Note: the PDK is modified. The flow below ran on IHP SG13G2 with a modified .lib file, in which the cells' delays, pin capacitances and power were randomly rescaled. The results are therefore not those of the original IHP SG13G2. The other PDK files (.lef, .gds, wire RC) are unchanged.

## src/rtl/pipeline_debug_unit.sv

```systemverilog
// Debug controller for the pipeline freeze line: runs, single-steps or halts the pipeline from
// UART command bytes and streams a frozen snapshot of the pipeline state back out as bytes.
module pipeline_debug_unit #(
  parameter int unsigned N_WORDS  = 4,
  parameter logic [7:0]  CMD_RUN  = 8'h52,
  parameter logic [7:0]  CMD_STEP = 8'h53,
  parameter logic [7:0]  CMD_DUMP = 8'h44,
  parameter logic [7:0]  CMD_HALT = 8'h48
) (
  input  logic                    clk,
  input  logic                    rst,
  input  logic [7:0]              rx_data,
  input  logic                    rx_valid,
  input  logic                    halt_in,
  input  logic [32*N_WORDS-1:0]   dump_data,
  output logic [7:0]              tx_data,
  output logic                    tx_valid,
  input  logic                    tx_ready,
  output logic                    stop_debug,
  output logic                    step_done,
  output logic                    busy
);

  localparam int unsigned N_BYTES = 4 * N_WORDS;
  localparam int unsigned CNT_W   = (N_BYTES > 2) ? $clog2(N_BYTES) : 1;
  localparam int unsigned SNAP_W  = 32 * N_WORDS;
  localparam logic [CNT_W-1:0] LAST_BYTE = CNT_W'(N_BYTES - 1);

  typedef enum logic [1:0] {
    ST_IDLE = 2'd0,
    ST_RUN  = 2'd1,
    ST_STEP = 2'd2,
    ST_DUMP = 2'd3
  } state_e;

  state_e            state_q;
  logic [CNT_W-1:0]  byte_cnt_q;
  logic [CNT_W-1:0]  byte_cnt_d;
  logic [SNAP_W-1:0] snap_q;
  logic [7:0]        next_byte_c;

  // Byte that follows the one currently on tx_data; word 0 first, each word LSB first.
  assign byte_cnt_d  = byte_cnt_q + CNT_W'(1);
  assign next_byte_c = snap_q[{byte_cnt_d, 3'b000} +: 8];

  always_ff @(posedge clk or posedge rst) begin
    if (rst) begin
      state_q    <= ST_IDLE;
      byte_cnt_q <= '0;
      snap_q     <= '0;
      tx_data    <= 8'h00;
      tx_valid   <= 1'b0;
      stop_debug <= 1'b1;
      step_done  <= 1'b0;
      busy       <= 1'b0;
    end else begin
      step_done <= 1'b0;
      case (state_q)
        ST_IDLE: begin
          if (rx_valid) begin
            if (rx_data == CMD_RUN) begin
              state_q    <= ST_RUN;
              stop_debug <= 1'b0;
              busy       <= 1'b1;
            end else if (rx_data == CMD_STEP) begin
              state_q    <= ST_STEP;
              stop_debug <= 1'b0;
              busy       <= 1'b1;
            end else if (rx_data == CMD_DUMP) begin
              // Snapshot is frozen here; later dump_data changes never reach the output.
              state_q    <= ST_DUMP;
              snap_q     <= dump_data;
              tx_data    <= dump_data[7:0];
              tx_valid   <= 1'b1;
              byte_cnt_q <= '0;
              busy       <= 1'b1;
            end
          end
        end

        ST_RUN: begin
          if (halt_in || (rx_valid && (rx_data == CMD_HALT))) begin
            state_q    <= ST_IDLE;
            stop_debug <= 1'b1;
            busy       <= 1'b0;
          end
        end

        ST_STEP: begin
          state_q    <= ST_IDLE;
          stop_debug <= 1'b1;
          step_done  <= 1'b1;
          busy       <= 1'b0;
        end

        ST_DUMP: begin
          // tx_data only advances on a completed handshake, so it holds while stalled.
          if (tx_ready) begin
            if (byte_cnt_q == LAST_BYTE) begin
              state_q    <= ST_IDLE;
              tx_valid   <= 1'b0;
              byte_cnt_q <= '0;
              busy       <= 1'b0;
            end else begin
              byte_cnt_q <= byte_cnt_d;
              tx_data    <= next_byte_c;
            end
          end
        end

        default: begin
          state_q    <= ST_IDLE;
          stop_debug <= 1'b1;
          tx_valid   <= 1'b0;
          busy       <= 1'b0;
        end
      endcase
    end
  end

endmodule

```

## config.mk

```make
export PLATFORM = ihp-sg13g2
export DESIGN_NAME = pipeline_debug_unit
export DESIGN_NICKNAME = d
export VERILOG_FILES = /design/src/rtl/pipeline_debug_unit.sv
export SDC_FILE = /design/constraint.sdc
export NUM_CORES = 1
export LEC_CHECK = 0
export ABC_AREA = 1
export BUFFER_PORTS_ARGS = -buffer_cell sg13g2_buf_2
export CORE_MARGIN = 20
export CORE_UTILIZATION = 55
export DETAILED_ROUTE_END_ITERATION = 6
export GPL_TIMING_DRIVEN = 0
export LIB_FILES = /design/modified/sg13g2_stdcell_typ_1p20V_25C.lib
export PLACE_DENSITY = 0.79
export SETUP_SLACK_MARGIN = 0.4
export SLEW_MARGIN = 20
export SYNTH_ARGS = -nofsm -noshare
export SYNTH_HDL_FRONTEND = slang
export SYNTH_SLANG_ARGS = --single-unit
```

## constraint.sdc

```tcl
create_clock -name clk -period 3.05 [get_ports clk]
set_clock_uncertainty 0.2 [all_clocks]
set_input_delay 0.1525 -clock clk [delete_from_list [all_inputs] [get_ports clk]]
set_output_delay 0.1525 -clock clk [all_outputs]
set_load 0.02 [all_outputs]
```

## ihp-sg13g2_excerpts/config.mk

```make
# From ihp-sg13g2/config.mk (excerpt)
# The design's config.mk overrides what is set with ?=.
export DONT_USE_CELLS += \
sg13g2_lgcp_1 \
sg13g2_sighold \
sg13g2_slgcp_1 \
sg13g2_dfrbp_2
export MIN_ROUTING_LAYER    ?= Metal2
export MAX_ROUTING_LAYER    ?= Metal5
```

## ihp-sg13g2_excerpts/tech.lef

```lef
# From ihp-sg13g2/lef/sg13g2_tech.lef (excerpt)
LAYER Metal1
  TYPE ROUTING ;
  DIRECTION HORIZONTAL ;
  PITCH 0.42 ;
  WIDTH 0.16 ;
END Metal1
LAYER Metal2
  TYPE ROUTING ;
  DIRECTION VERTICAL ;
  PITCH 0.48 ;
  WIDTH 0.20 ;
END Metal2
LAYER Metal3
  TYPE ROUTING ;
  DIRECTION HORIZONTAL ;
  PITCH 0.42 ;
  WIDTH 0.20 ;
END Metal3
LAYER Metal4
  TYPE ROUTING ;
  DIRECTION VERTICAL ;
  PITCH 0.48 ;
  WIDTH 0.20 ;
END Metal4
LAYER Metal5
  TYPE ROUTING ;
  DIRECTION HORIZONTAL ;
  PITCH 0.42 ;
  WIDTH 0.20 ;
END Metal5
# From ihp-sg13g2/lef/sg13g2_stdcell.lef (excerpt)
SITE CoreSite
  CLASS CORE ;
  SIZE 0.48 BY 3.78 ;
END CoreSite
```

## ihp-sg13g2_excerpts/setRC.tcl

```tcl
# From ihp-sg13g2/setRC.tcl (excerpt)
# kohm/um and pF/um, for estimates until the routed wires are extracted.
set_layer_rc -layer Metal2 -resistance 2.53519E-03 -capacitance 1.69121E-04
set_layer_rc -layer Metal3 -resistance 1.54329E-03 -capacitance 1.82832E-04
set_layer_rc -layer Metal4 -resistance 6.31424E-04 -capacitance 1.66454E-04
set_layer_rc -layer Metal5 -resistance 6.84051E-04 -capacitance 8.57431E-05
set_wire_rc -signal -resistance 2.07259E-03 -capacitance 1.73072E-04
set_wire_rc -clock -resistance 2.48603E-03 -capacitance 1.44812E-04
```

## ihp-sg13g2_excerpts/modified/cells.lib

```liberty
/* modified .lib: these are not the original PDK's values */
/* Excerpt of the modified library that the flow read. Cells: for some kinds of gate, the type with
   the most total area after synthesis. Some cells of the worst setup path after synthesis are
   included. Delay tables are given for some arcs of that path, cut to the rows and columns near its
   slews and loads. Further tables are examples, with their first few index points only. Other
   cells, attributes and tables are omitted. */
/* /design/modified/sg13g2_stdcell_typ_1p20V_25C.lib (modified) */
library (sg13g2_stdcell_typ_1p20V_25C) {
  delay_model : table_lookup;
  capacitive_load_unit (1,pf);
  leakage_power_unit : "1pW";
  time_unit : "1ns";
  voltage_unit : "1V";
  input_threshold_pct_fall : 50;
  input_threshold_pct_rise : 50;
  nom_voltage : 1.2;
  output_threshold_pct_fall : 50;
  output_threshold_pct_rise : 50;
  slew_lower_threshold_pct_fall : 20;
  slew_lower_threshold_pct_rise : 20;
  slew_upper_threshold_pct_fall : 80;
  slew_upper_threshold_pct_rise : 80;
  power_lut_template (POWER_7x7ds1) {
    variable_1 : input_transition_time;
    variable_2 : total_output_net_capacitance;
  }
  lu_table_template (TIMING_DELAY_7x7ds1) {
    variable_1 : input_net_transition;
    variable_2 : total_output_net_capacitance;
  }
  power_lut_template (passive_POWER_7x1ds1) {
    variable_1 : input_transition_time;
  }
  cell (sg13g2_a21oi_1) {
    area : 9.072;
    pin (Y) {
      direction : "output";
      function : "!((A1*A2)+B1)";
      max_capacitance : 0.3;
      timing () {
        related_pin : "A2";
        timing_sense : negative_unate;
        timing_type : combinational;
        cell_rise (TIMING_DELAY_7x7ds1) {
          index_1 ("0.0186, 0.0966");
          index_2 ("0.001, 0.0234");
          values ( \
            "0.0417586, 0.141703", \
            "0.0631746, 0.166924" \
          );
        }
      }
    }
    pin (A1) {
      direction : "input";
      capacitance : 0.00244128;
    }
    pin (A2) {
      direction : "input";
      capacitance : 0.00247009;
    }
    pin (B1) {
      direction : "input";
      capacitance : 0.00233141;
    }
  }
  cell (sg13g2_a22oi_1) {
    area : 10.8486;
    cell_leakage_power : 283.285;
    pin (Y) {
      direction : "output";
      function : "!((A1*A2)+(B1*B2))";
      max_capacitance : 0.3;
    }
    pin (A1) {
      direction : "input";
      capacitance : 0.00251392;
    }
    pin (A2) {
      direction : "input";
      capacitance : 0.00250751;
    }
    pin (B1) {
      direction : "input";
      capacitance : 0.00246067;
    }
    pin (B2) {
      direction : "input";
      capacitance : 0.00244247;
    }
  }
  cell (sg13g2_and2_1) {
    area : 9.072;
    cell_leakage_power : 225.68;
    pin (X) {
      direction : "output";
      function : "(A*B)";
      max_capacitance : 0.3;
      timing () {
        related_pin : "A";
        timing_sense : positive_unate;
        timing_type : combinational;
        cell_rise (TIMING_DELAY_7x7ds1) {
          index_1 ("0.0186, 0.0966, 0.174");
          index_2 ("0.001, 0.0234, 0.039");
          values ( \
            "0.0470712, 0.0959082, 0.126937", \
            "0.0699259, 0.119454, 0.150429", \
            "0.0849238, 0.135038, 0.166174" \
          );
        }
      }
    }
    pin (A) {
      direction : "input";
      capacitance : 0.00279682;
    }
    pin (B) {
      direction : "input";
      capacitance : 0.00278973;
    }
  }
  cell (sg13g2_buf_16) {
    area : 45.36;
    cell_leakage_power : 2299.75;
    pin (X) {
      direction : "output";
      function : "A";
      max_capacitance : 4.8;
    }
    pin (A) {
      direction : "input";
      capacitance : 0.0168794;
    }
  }
  cell (sg13g2_buf_8) {
    area : 23.5872;
    pin (X) {
      direction : "output";
      function : "A";
      max_capacitance : 2.4;
      timing () {
        related_pin : "A";
        timing_sense : positive_unate;
        timing_type : combinational;
        cell_rise (TIMING_DELAY_7x7ds1) {
          index_1 ("0.0186, 0.0966");
          index_2 ("0.001, 0.1872, 0.312");
          values ( \
            "0.0631336, 0.145443, 0.195013", \
            "0.105857, 0.189495, 0.238897" \
          );
        }
      }
    }
    pin (A) {
      direction : "input";
      capacitance : 0.00848012;
    }
  }
  cell (sg13g2_dfrbpq_1) {
    area : 48.9888;
    cell_leakage_power : 939.349;
    pin (Q) {
      direction : "output";
      function : "IQ";
      max_capacitance : 0.3;
      timing () {
        related_pin : "CLK";
        timing_sense : non_unate;
        timing_type : rising_edge;
        cell_rise (TIMING_DELAY_7x7ds1) {
          index_1 ("0.0186, 0.0966, 0.174");
          index_2 ("0.001, 0.0234");
          values ( \
            "0.178196, 0.252574", \
            "0.221027, 0.29606", \
            "0.250289, 0.325185" \
          );
        }
      }
    }
    pin (CLK) {
      direction : "input";
      capacitance : 0.00227114;
      internal_power () {
        rise_power (passive_POWER_7x1ds1) {
          index_1 ("0.0186, 0.0966, 0.174");
          values ( \
            "0.0124829, 0.0120464, 0.0120762" \
          );
        }
      }
    }
    pin (D) {
      direction : "input";
      capacitance : 0.00116409;
    }
    pin (RESET_B) {
      direction : "input";
      capacitance : 0.00417106;
    }
    ff (IQ,IQN) {
      clear : "RESET_B'";
      clocked_on : "CLK";
      next_state : "D";
    }
  }
  cell (sg13g2_inv_1) {
    area : 5.4432;
    cell_leakage_power : 117.816;
    pin (Y) {
      direction : "output";
      function : "!(A)";
      max_capacitance : 0.3;
    }
    pin (A) {
      direction : "input";
      capacitance : 0.00312552;
    }
  }
  cell (sg13g2_inv_4) {
    area : 10.8864;
    pin (Y) {
      direction : "output";
      function : "!(A)";
      max_capacitance : 1.2;
      timing () {
        related_pin : "A";
        timing_sense : negative_unate;
        timing_type : combinational;
        cell_fall (TIMING_DELAY_7x7ds1) {
          index_1 ("0.0186, 0.0966");
          index_2 ("0.001, 0.0936");
          values ( \
            "0.0162646, 0.0721143", \
            "0.0319803, 0.117677" \
          );
        }
      }
    }
    pin (A) {
      direction : "input";
      capacitance : 0.012231;
    }
  }
  cell (sg13g2_mux2_1) {
    area : 18.144;
    cell_leakage_power : 290.68;
    pin (X) {
      direction : "output";
      function : "(!S*A0)+(S*A1)";
      max_capacitance : 0.3;
      timing () {
        related_pin : "A0";
        timing_sense : positive_unate;
        timing_type : combinational;
        cell_rise (TIMING_DELAY_7x7ds1) {
          index_1 ("0.0186, 0.0966, 0.174");
          index_2 ("0.001, 0.0234, 0.039");
          values ( \
            "0.0629876, 0.119291, 0.154682", \
            "0.0913016, 0.14787, 0.183338", \
            "0.110569, 0.16785, 0.203431" \
          );
        }
      }
      internal_power () {
        related_pin : "S";
        rise_power (POWER_7x7ds1) {
          index_1 ("0.0186, 0.0966, 0.174");
          index_2 ("0.001, 0.0234");
          values ( \
            "0.0131613, 0.0137132", \
            "0.0130289, 0.0135528", \
            "0.0129836, 0.0134049" \
          );
        }
      }
    }
    pin (A0) {
      direction : "input";
      capacitance : 0.00250249;
    }
    pin (A1) {
      direction : "input";
      capacitance : 0.00259615;
    }
    pin (S) {
      direction : "input";
      capacitance : 0.00454528;
    }
  }
  cell (sg13g2_nand2_1) {
    area : 7.2576;
    cell_leakage_power : 129.993;
    pin (Y) {
      direction : "output";
      function : "!(A*B)";
      max_capacitance : 0.3;
      timing () {
        related_pin : "A";
        timing_sense : negative_unate;
        timing_type : combinational;
        cell_rise (TIMING_DELAY_7x7ds1) {
          index_1 ("0.0186, 0.0966");
          index_2 ("0.001, 0.0234");
          values ( \
            "0.0190831, 0.0729627", \
            "0.0367127, 0.108791" \
          );
        }
      }
      internal_power () {
        related_pin : "B";
        rise_power (POWER_7x7ds1) {
          index_1 ("0.0186, 0.0966, 0.174");
          index_2 ("0.001, 0.0234");
          values ( \
            "0.00262787, 0.00282663", \
            "0.00242235, 0.00264324", \
            "0.00257908, 0.00256016" \
          );
        }
      }
    }
    pin (A) {
      direction : "input";
      capacitance : 0.00288593;
    }
    pin (B) {
      direction : "input";
      capacitance : 0.00297812;
    }
  }
  cell (sg13g2_nor2_1) {
    area : 7.2576;
    cell_leakage_power : 134.336;
    pin (Y) {
      direction : "output";
      function : "!(A+B)";
      max_capacitance : 0.3;
      timing () {
        related_pin : "B";
        timing_sense : negative_unate;
        timing_type : combinational;
        cell_rise (TIMING_DELAY_7x7ds1) {
          index_1 ("0.0186, 0.0966, 0.174");
          index_2 ("0.001, 0.0234");
          values ( \
            "0.025165, 0.119198", \
            "0.041406, 0.144263", \
            "0.0501787, 0.167879" \
          );
        }
      }
    }
    pin (A) {
      direction : "input";
      capacitance : 0.00246295;
    }
    pin (B) {
      direction : "input";
      capacitance : 0.00236444;
    }
  }
  cell (sg13g2_o21ai_1) {
    area : 9.072;
    cell_leakage_power : 132.972;
    pin (Y) {
      direction : "output";
      function : "!((A1+A2)*B1)";
      max_capacitance : 0.3;
      timing () {
        related_pin : "A1";
        timing_sense : negative_unate;
        timing_type : combinational;
        cell_rise (TIMING_DELAY_7x7ds1) {
          index_1 ("0.0186, 0.0966, 0.174");
          index_2 ("0.001, 0.0234");
          values ( \
            "0.0668415, 0.223627", \
            "0.0953483, 0.256032", \
            "0.113884, 0.283765" \
          );
        }
      }
    }
    pin (A1) {
      direction : "input";
      capacitance : 0.00293325;
    }
    pin (A2) {
      direction : "input";
      capacitance : 0.00290632;
    }
    pin (B1) {
      direction : "input";
      capacitance : 0.00279238;
    }
  }
}
```

# results with the modified .lib
# ---- Word-level counts from Yosys, hierarchy flattened
# Cells that the tools add are included.
dict set report totals {
  output_inout_bits 12
  register_bits 146
  input_bits 141
  elab_cells 81
}
dict set report classes {
  n_mux 40
  n_shift 1
  n_addsub 1
  eq_ne 18
  bitwise_logic 2
  n_reduce_logical 11
}
# op count
set op_table {}
lappend op_table {{variable part select 128 x 8 -> 8 bit} 1}
lappend op_table {{two-way mux 8 bit} 6}
lappend op_table {{== test 8 x 7 -> 1 bit, second input constant} 4}
lappend op_table {{two-way mux 4 bit} 6}
lappend op_table {{!= test 2 bit, second input constant} 8}
lappend op_table {{one-hot mux 8 bit (2 select lines)} 1}
lappend op_table {{two-way mux 1 bit} 15}
lappend op_table {{two-way mux 2 bit} 7}
lappend op_table {{AND reduction 7 bit} 2}
lappend op_table {{AND reduction 5 bit} 2}
lappend op_table {{one-hot mux 2 bit (4 select lines)} 1}
lappend op_table {{one-hot mux 4 bit (2 select lines)} 1}
lappend op_table {{AND reduction 6 bit} 1}
lappend op_table {{adder 4 x 1 -> 4 bit, second input constant} 1}
lappend op_table {{== test 2 bit, second input constant} 2}
lappend op_table {{== test 4 bit, second input constant} 1}
lappend op_table {{!= test 4 bit, second input constant} 1}
lappend op_table {{one-hot mux 1 bit (4 select lines)} 1}
lappend op_table {{AND reduction 4 bit} 1}
lappend op_table {{!= test 3 bit, second input constant} 1}
lappend op_table {{one-hot mux 1 bit (3 select lines)} 1}
lappend op_table {{nonzero test 3 bit} 1}
lappend op_table {{== test 2 x 1 -> 1 bit, second input constant} 1}
lappend op_table {{zero test 2 bit} 1}
lappend op_table {{5 further kinds} 6}

# ---- Longest topological paths before layout
dict set report logic_depth {
  ltp_word 6
  depth_mapped 14
  ltp_nobuf 12
}

# ---- Least setup slack after synthesis
# No wires, ideal clock.
dict set report synth_timing {
  path_kind {flip-flop to flip-flop}
  startpoint {reg byte_cnt_q[0]}
  endpoint {reg tx_data[1]}
  stages_incl_launch_ff 12
  slack_ns 1.894
  arrival_time_ns 0.825
  path_buffers 3
  required_ns 2.719
  synth_period_minus_slack_ns 1.156
  setup_time_ns 0.131
  cell_sequence {dfrbpq_1 buf_8 inv_4 nor2_1 buf_4 buf_4 a22oi_1 a21oi_1 nand2_1 nand2_1 nand2_1 nand2_1}
}
dict set report synth_between {
  elab_chain_cells 5
  elab_cells_between_ends 8
  classes_between {add/sub (1); eq/ne (2); shift (1); mux (3); reduce/logical (1)}
}
# element line
set synth_rtl {}
lappend synth_rtl {{start: declaration} 37} ;# logic [CNT_W-1:0] byte_cnt_q;
lappend synth_rtl {{start signal: assignment} 105} ;# byte_cnt_q <= byte_cnt_d;
lappend synth_rtl {{adder 4 x 1 -> 4 bit} 43} ;# assign byte_cnt_d = byte_cnt_q + CNT_W'(1);
lappend synth_rtl {{variable part select 128 x 8 -> 8 bit} 44} ;# assign next_byte_c = snap_q[{byte_cnt_d, 3'b000} +: 8];
lappend synth_rtl {{two-way mux 8 bit} 99} ;# if (byte_cnt_q == LAST_BYTE) begin
lappend synth_rtl {{two-way mux 8 bit} 98} ;# if (tx_ready) begin
lappend synth_rtl {{one-hot mux 8 bit (2 select lines)} 58} ;# case (state_q)
lappend synth_rtl {{end signal: assignment} 73} ;# tx_data <= dump_data[7:0];
lappend synth_rtl {{end signal: assignment} 106} ;# tx_data <= next_byte_c;
lappend synth_rtl {{end: declaration} 16} ;# output logic [7:0] tx_data,
# Parallel ways exist; a longest one is shown, timed or not. The select of a mux whose other input is x is not followed.
# A chain may end at the register's enable or synchronous reset.

# ---- Final worst setup path
dict set report layout_timing {
  startpoint {in rx_data[2]}
  endpoint {reg state_q[0]}
}
dict set report layout_between {
  elab_chain_cells 5
  elab_cells_between_ends 13
  classes_between {eq/ne (6); mux (4); reduce/logical (3)}
}
# element line
set layout_rtl {}
lappend layout_rtl {{start: declaration} 12} ;# input logic [7:0] rx_data,
lappend layout_rtl {{== test 8 x 7 -> 1 bit (on tied branches)} {65, 82}}
lappend layout_rtl {{two-way mux 2 bit / logical AND 1 bit (equally long branches)} {65, 82}}
lappend layout_rtl {{two-way mux 2 bit / logical OR 1 bit (equally long branches)} {61, 82}}
lappend layout_rtl {{two-way mux 2 bit / != test 2 bit (equally long branches)} n/a}
lappend layout_rtl {{one-hot mux 2 bit (4 select lines) / AND reduction 5 bit (equally long branches)} n/a}
lappend layout_rtl {{end signal: assignment} 62} ;# state_q <= ST_RUN;
lappend layout_rtl {{end signal: assignment} 66} ;# state_q <= ST_STEP;
lappend layout_rtl {{end signal: assignment} 71} ;# state_q <= ST_DUMP;
lappend layout_rtl {{end: declaration} 36} ;# state_e state_q;
# Parallel ways exist; a longest one is shown, timed or not. The select of a mux whose other input is x is not followed.

# ---- Cells and area after synthesis, for the excerpt's cell types
# cell count total_area_um2
set synth_cells_by_type {}
lappend synth_cells_by_type {dfrbpq_1 146 7152.4}
lappend synth_cells_by_type {mux2_1 128 2322.4}
lappend synth_cells_by_type {nand2_1 125 907.2}
lappend synth_cells_by_type {buf_16 11 499.0}
lappend synth_cells_by_type {nor2_1 39 283.0}
lappend synth_cells_by_type {a22oi_1 24 260.4}
lappend synth_cells_by_type {buf_8 9 212.3}
lappend synth_cells_by_type {a21oi_1 16 145.2}
lappend synth_cells_by_type {inv_1 23 125.2}
lappend synth_cells_by_type {o21ai_1 8 72.6}
lappend synth_cells_by_type {inv_4 2 21.8}
lappend synth_cells_by_type {and2_1 1 9.1}
lappend synth_cells_by_type {{other types (15)} 126 1232.0}
lappend synth_cells_by_type {total 658 13242.4}

# ---- Worst setup path after synthesis, arc by arc
# No wires, ideal clock.
dict set report synth_path_start {
  path_kind {flip-flop to flip-flop}
  launch_clock_arrival_ns 0.0000
}
# cell arc edges in_slew_ns fanout load_pF cell_delay_ns t_out_ns
set synth_arcs {}
lappend synth_arcs {dfrbpq_1 CLK->Q rise->rise 0.0000 1 0.0086 0.1932 0.1932}
lappend synth_arcs {buf_8 A->X rise->rise 0.0529 9 0.0422 0.1003 0.2935}
lappend synth_arcs {inv_4 A->Y rise->fall 0.0403 5 0.0153 0.0306 0.3241}
lappend synth_arcs {nor2_1 B->Y fall->rise 0.0216 1 0.0038 0.0377 0.3617}
lappend synth_arcs {buf_4 A->X rise->rise 0.0364 9 0.0329 0.1204 0.4821}
lappend synth_arcs {buf_4 A->X rise->rise 0.0565 10 0.0254 0.1256 0.6078}
lappend synth_arcs {a22oi_1 B2->Y rise->fall 0.0493 1 0.0024 0.0387 0.6465}
lappend synth_arcs {a21oi_1 A2->Y fall->rise 0.0350 1 0.0029 0.0549 0.7014}
lappend synth_arcs {nand2_1 A->Y rise->fall 0.0481 1 0.0029 0.0396 0.7410}
lappend synth_arcs {nand2_1 B->Y fall->rise 0.0290 1 0.0029 0.0299 0.7709}
lappend synth_arcs {nand2_1 A->Y rise->fall 0.0230 1 0.0028 0.0330 0.8039}
lappend synth_arcs {nand2_1 A->Y fall->rise 0.0250 1 0.0012 0.0209 0.8248}
dict set report synth_capture {
  arrival_time_ns 0.8248
  required_ns 2.7189
  slack_ns 1.8941
}

# results with the modified .lib
==> run metrics <==
Cell Area, Synth=0.0132 mm2; Slew @ Worst Pin=0.779 ns; Synthesized Nets=799; FF-to-FF path depth=11; Total Nets Final=1211; Mapped Avg Cell Area=20.1 um2; RSZ-0062 raised after global routing=no; crit start category=primary input; CTS tree=built; period utilization=81.8%; failing checks=max-fanout violations; area of the multi-input gates=0.00503 mm2; Worst-path clk slew=0.03 ns; fmax=401 MHz; clock tree buffer depth=3; reg-to-reg startpoint=state_q[0]; antenna-violating nets left=0; WP data required=3.14 ns; vias in the first global route=6923; worst hold path type=primary input to asynchronous set/reset pin; Total GRT Usage=13.3%; post-layout util=81.6%; Final WS setup=0.555 ns; Setup CP Type=primary input to register; CTS Sinks=146; Hold Fails Final Rpt=0; slowest stage delay, CP=0.46 ns; FP Rows=40; endpoints failing setup=0; Reg2Reg Capture Point=state_q[0]; Pwr Density=449 mW/mm2; antenna violations before repair=0; global-route wire length before repair=55.9 mm; synth unique cells=27; Worst slew margin=68.9%; status=finished with violations; die footprint=0.0381 mm2; post_cts resized=0; max-cap violations=0; Crit Path Max Fanout=3; cell mode on critical path=dlygate4sd3_1; Initial DRT Pass Iterations=5; Syn-to-layout area delta=44.0%; crit path time final=2.50 ns; CP max-delay cell=dlygate4sd3_1; Routed WL=38.0 mm; P_leak=857 nW; FF/Latch Area=0.00715 mm2; Via density=6.29; CTS root buffer=buf_8; Vert. Die Dim=195 um; Setup TNS=0 ns; Setup WS pre-CTS=0.750 ns; CP endpoint kind=register; Ant. Diodes=0; pins over their fanout limit=1; Horiz. Die Dim=195 um; FF+latch count, synth=146; placed inst area=0.0151 mm2; PortBufs=152; drt first-iter violations=544; Seq/Total Area, Yosys=54.0%; largest net degree at the start of global routing=17; cells after synthesis=658; Post-Place Cells=873; clock latency at the later pin of the worst-skew pair=0.43 ns; critical path data arrival time=2.58 ns; average wire per standard cell=35.1 um; boundary pin count=153; placer's final routability congestion estimate=0.592; post-synthesis xor/xnor area fraction=0%; total CTS buffers=49; Finished Cell Area=0.0191 mm2; Tapcells=0; total grt overflow=0; share of layout cells above drive strength 1=24.7%; Cell Chain, Critical Path=dlygate4sd3_1, buf_2, nor4_1, nand2_1, dlygate4sd3_1, nand2_1, nor2_1, nor3_1, o21ai_1, dlygate4sd3_1, nand2_1, dlygate4sd3_1; fin cells=1082; Peak VDD IR=7880 uV; DR DRC count=0; main combinational cell family by area after synthesis=multiplexers; fillers=768; # H-tree levels=5; Final Slew Violations=0; routed vias=6810; Initial Util=56.7%; Compound-Gate Fraction of Synth Area=3.72%; DP HPWL=25.5 mm; R2R Setup Slk=0.56 ns; core area=0.0234 mm2; YS warnings=1; Simple-Gate Fraction of Synth Area=16.7%; mux share of post-synthesis cell area=17.5%
-- power by group --
group | switching, mW | internal [mW] | total (mW)
combinational | 0.686 | 0.960 | 1.65
clock | 0.676 | 2.97 | 3.65
sequential | 0.0725 | 3.20 | 3.27
-- area by class of cell --
cell class,instances,share of cell area (%)
Buffer,36,4.65
Clock buffer,63,8.42
Inverter,29,0.932
Multi-Input combinational cell,447,26.4
Sequential cell,146,37.5
Timing Repair Buffer,361,22.1
-- per-layer routing --
layer | GRT usage [%] | part of all wire [%] | wire length (um)
Metal2 | 35.3 | 53 | 20300
Metal3 | 18.8 | 40 | 15200
Metal4 | 0.997 | 6.6 | 2530
Metal5 | 0 | 0.039 | 15
-- cells in the mapped netlist --
library cell | n | share of area, %
dfrbpq_1 | 146 | 54
mux2_1 | 128 | 18
nand2_1 | 125 | 6.9
nor2_1 | 39 | 2.1
nor3_1 | 28 | 1.9
nand3_1 | 26 | 1.8
a22oi_1 | 24 | 2.0
nor2b_1 | 24 | 1.6
inv_1 | 23 | 0.95
a21oi_1 | 16 | 1.1
nor2_2 | 14 | 1.2
buf_16 | 11 | 3.8
buf_2 | 9 | 0.62
buf_8 | 9 | 1.6
o21ai_1 | 8 | 0.55
nand2_2 | 7 | 0.58
buf_4 | 6 | 0.66
inv_2 | 4 | 0.22
inv_4 | 2 | 0.16
nor4_1 | 2 | 0.16
a21oi_2 | 1 | 0.11
and2_1 | 1 | 0.069
buf_1 | 1 | 0.055
nand2b_2 | 1 | 0.11
nand3b_1 | 1 | 0.096
nand4_1 | 1 | 0.082
nor3_2 | 1 | 0.12
-- metrics by stage --
stage               hold slack [ns]  total power [mW]
global placement             0.0780              4.47
global route                  0.113              8.76
floorplan                    0.0694              4.05
detailed placement           0.0796              4.61
finish                        0.105              8.57
CTS                          0.0819              8.50
-- layout by cell type, fill, tap and decap left out, drive strengths merged --
cell | netlist | layout
nor3 | 29 | 29
nor4 | 2 | 2
a21oi | 17 | 17
buf | 36 | 314
a22oi | 24 | 24
nand3b | 1 | 1
nand2 | 132 | 132
nand3 | 26 | 26
dlygate4sd3 | 0 | 146
nand2b | 1 | 1
o21ai | 8 | 8
nor2b | 24 | 24
mux2 | 128 | 128
nand4 | 1 | 1
dfrbpq | 146 | 146
nor2 | 53 | 53
and2 | 1 | 1
inv | 29 | 29
-- critical path: cells and delay by family --
kind	cells	cell delay (ns)
buffers and inverters	5	1.86
and+or+nand+nor	6	0.47
AOI/OAI and AO/OA	1	0.10
-- registers in the layout, indices dropped and copies added, names as in the netlist --
register,flops
tx_data,8
busy,1
state_q,2
stop_debug,1
step_done,1
snap_q,128
byte_cnt_q,4
tx_valid,1
-- logic make-up (layout without fill, tap and decap cells) --
group,Yosys count,in the layout
simple gates,270,270
flops,146,146
mux,128,128
buf+inv,65,489
compound gates,49,49
-- how the worst max path moves through the flow --
stage	from	end	slack (ns)	cells past startpoint
global route	rx_data[2]	state_q[0]	0.50	12
CTS	state_q[1]	state_q[0]	0.68	11
detailed placement	rx_data[6]	snap_q[75]	0.75	12
floorplan	rst	busy	1.38	1
global placement	rst	step_done	0.88	2
finish	rx_data[2]	state_q[0]	0.55	12
-- timing repair --
action,in CTS,in global routing
hold endpoints to repair,141,0
hold buffers,146,0
setup buffers,0,0
Note: power is estimated with default switching activity, not from simulation.
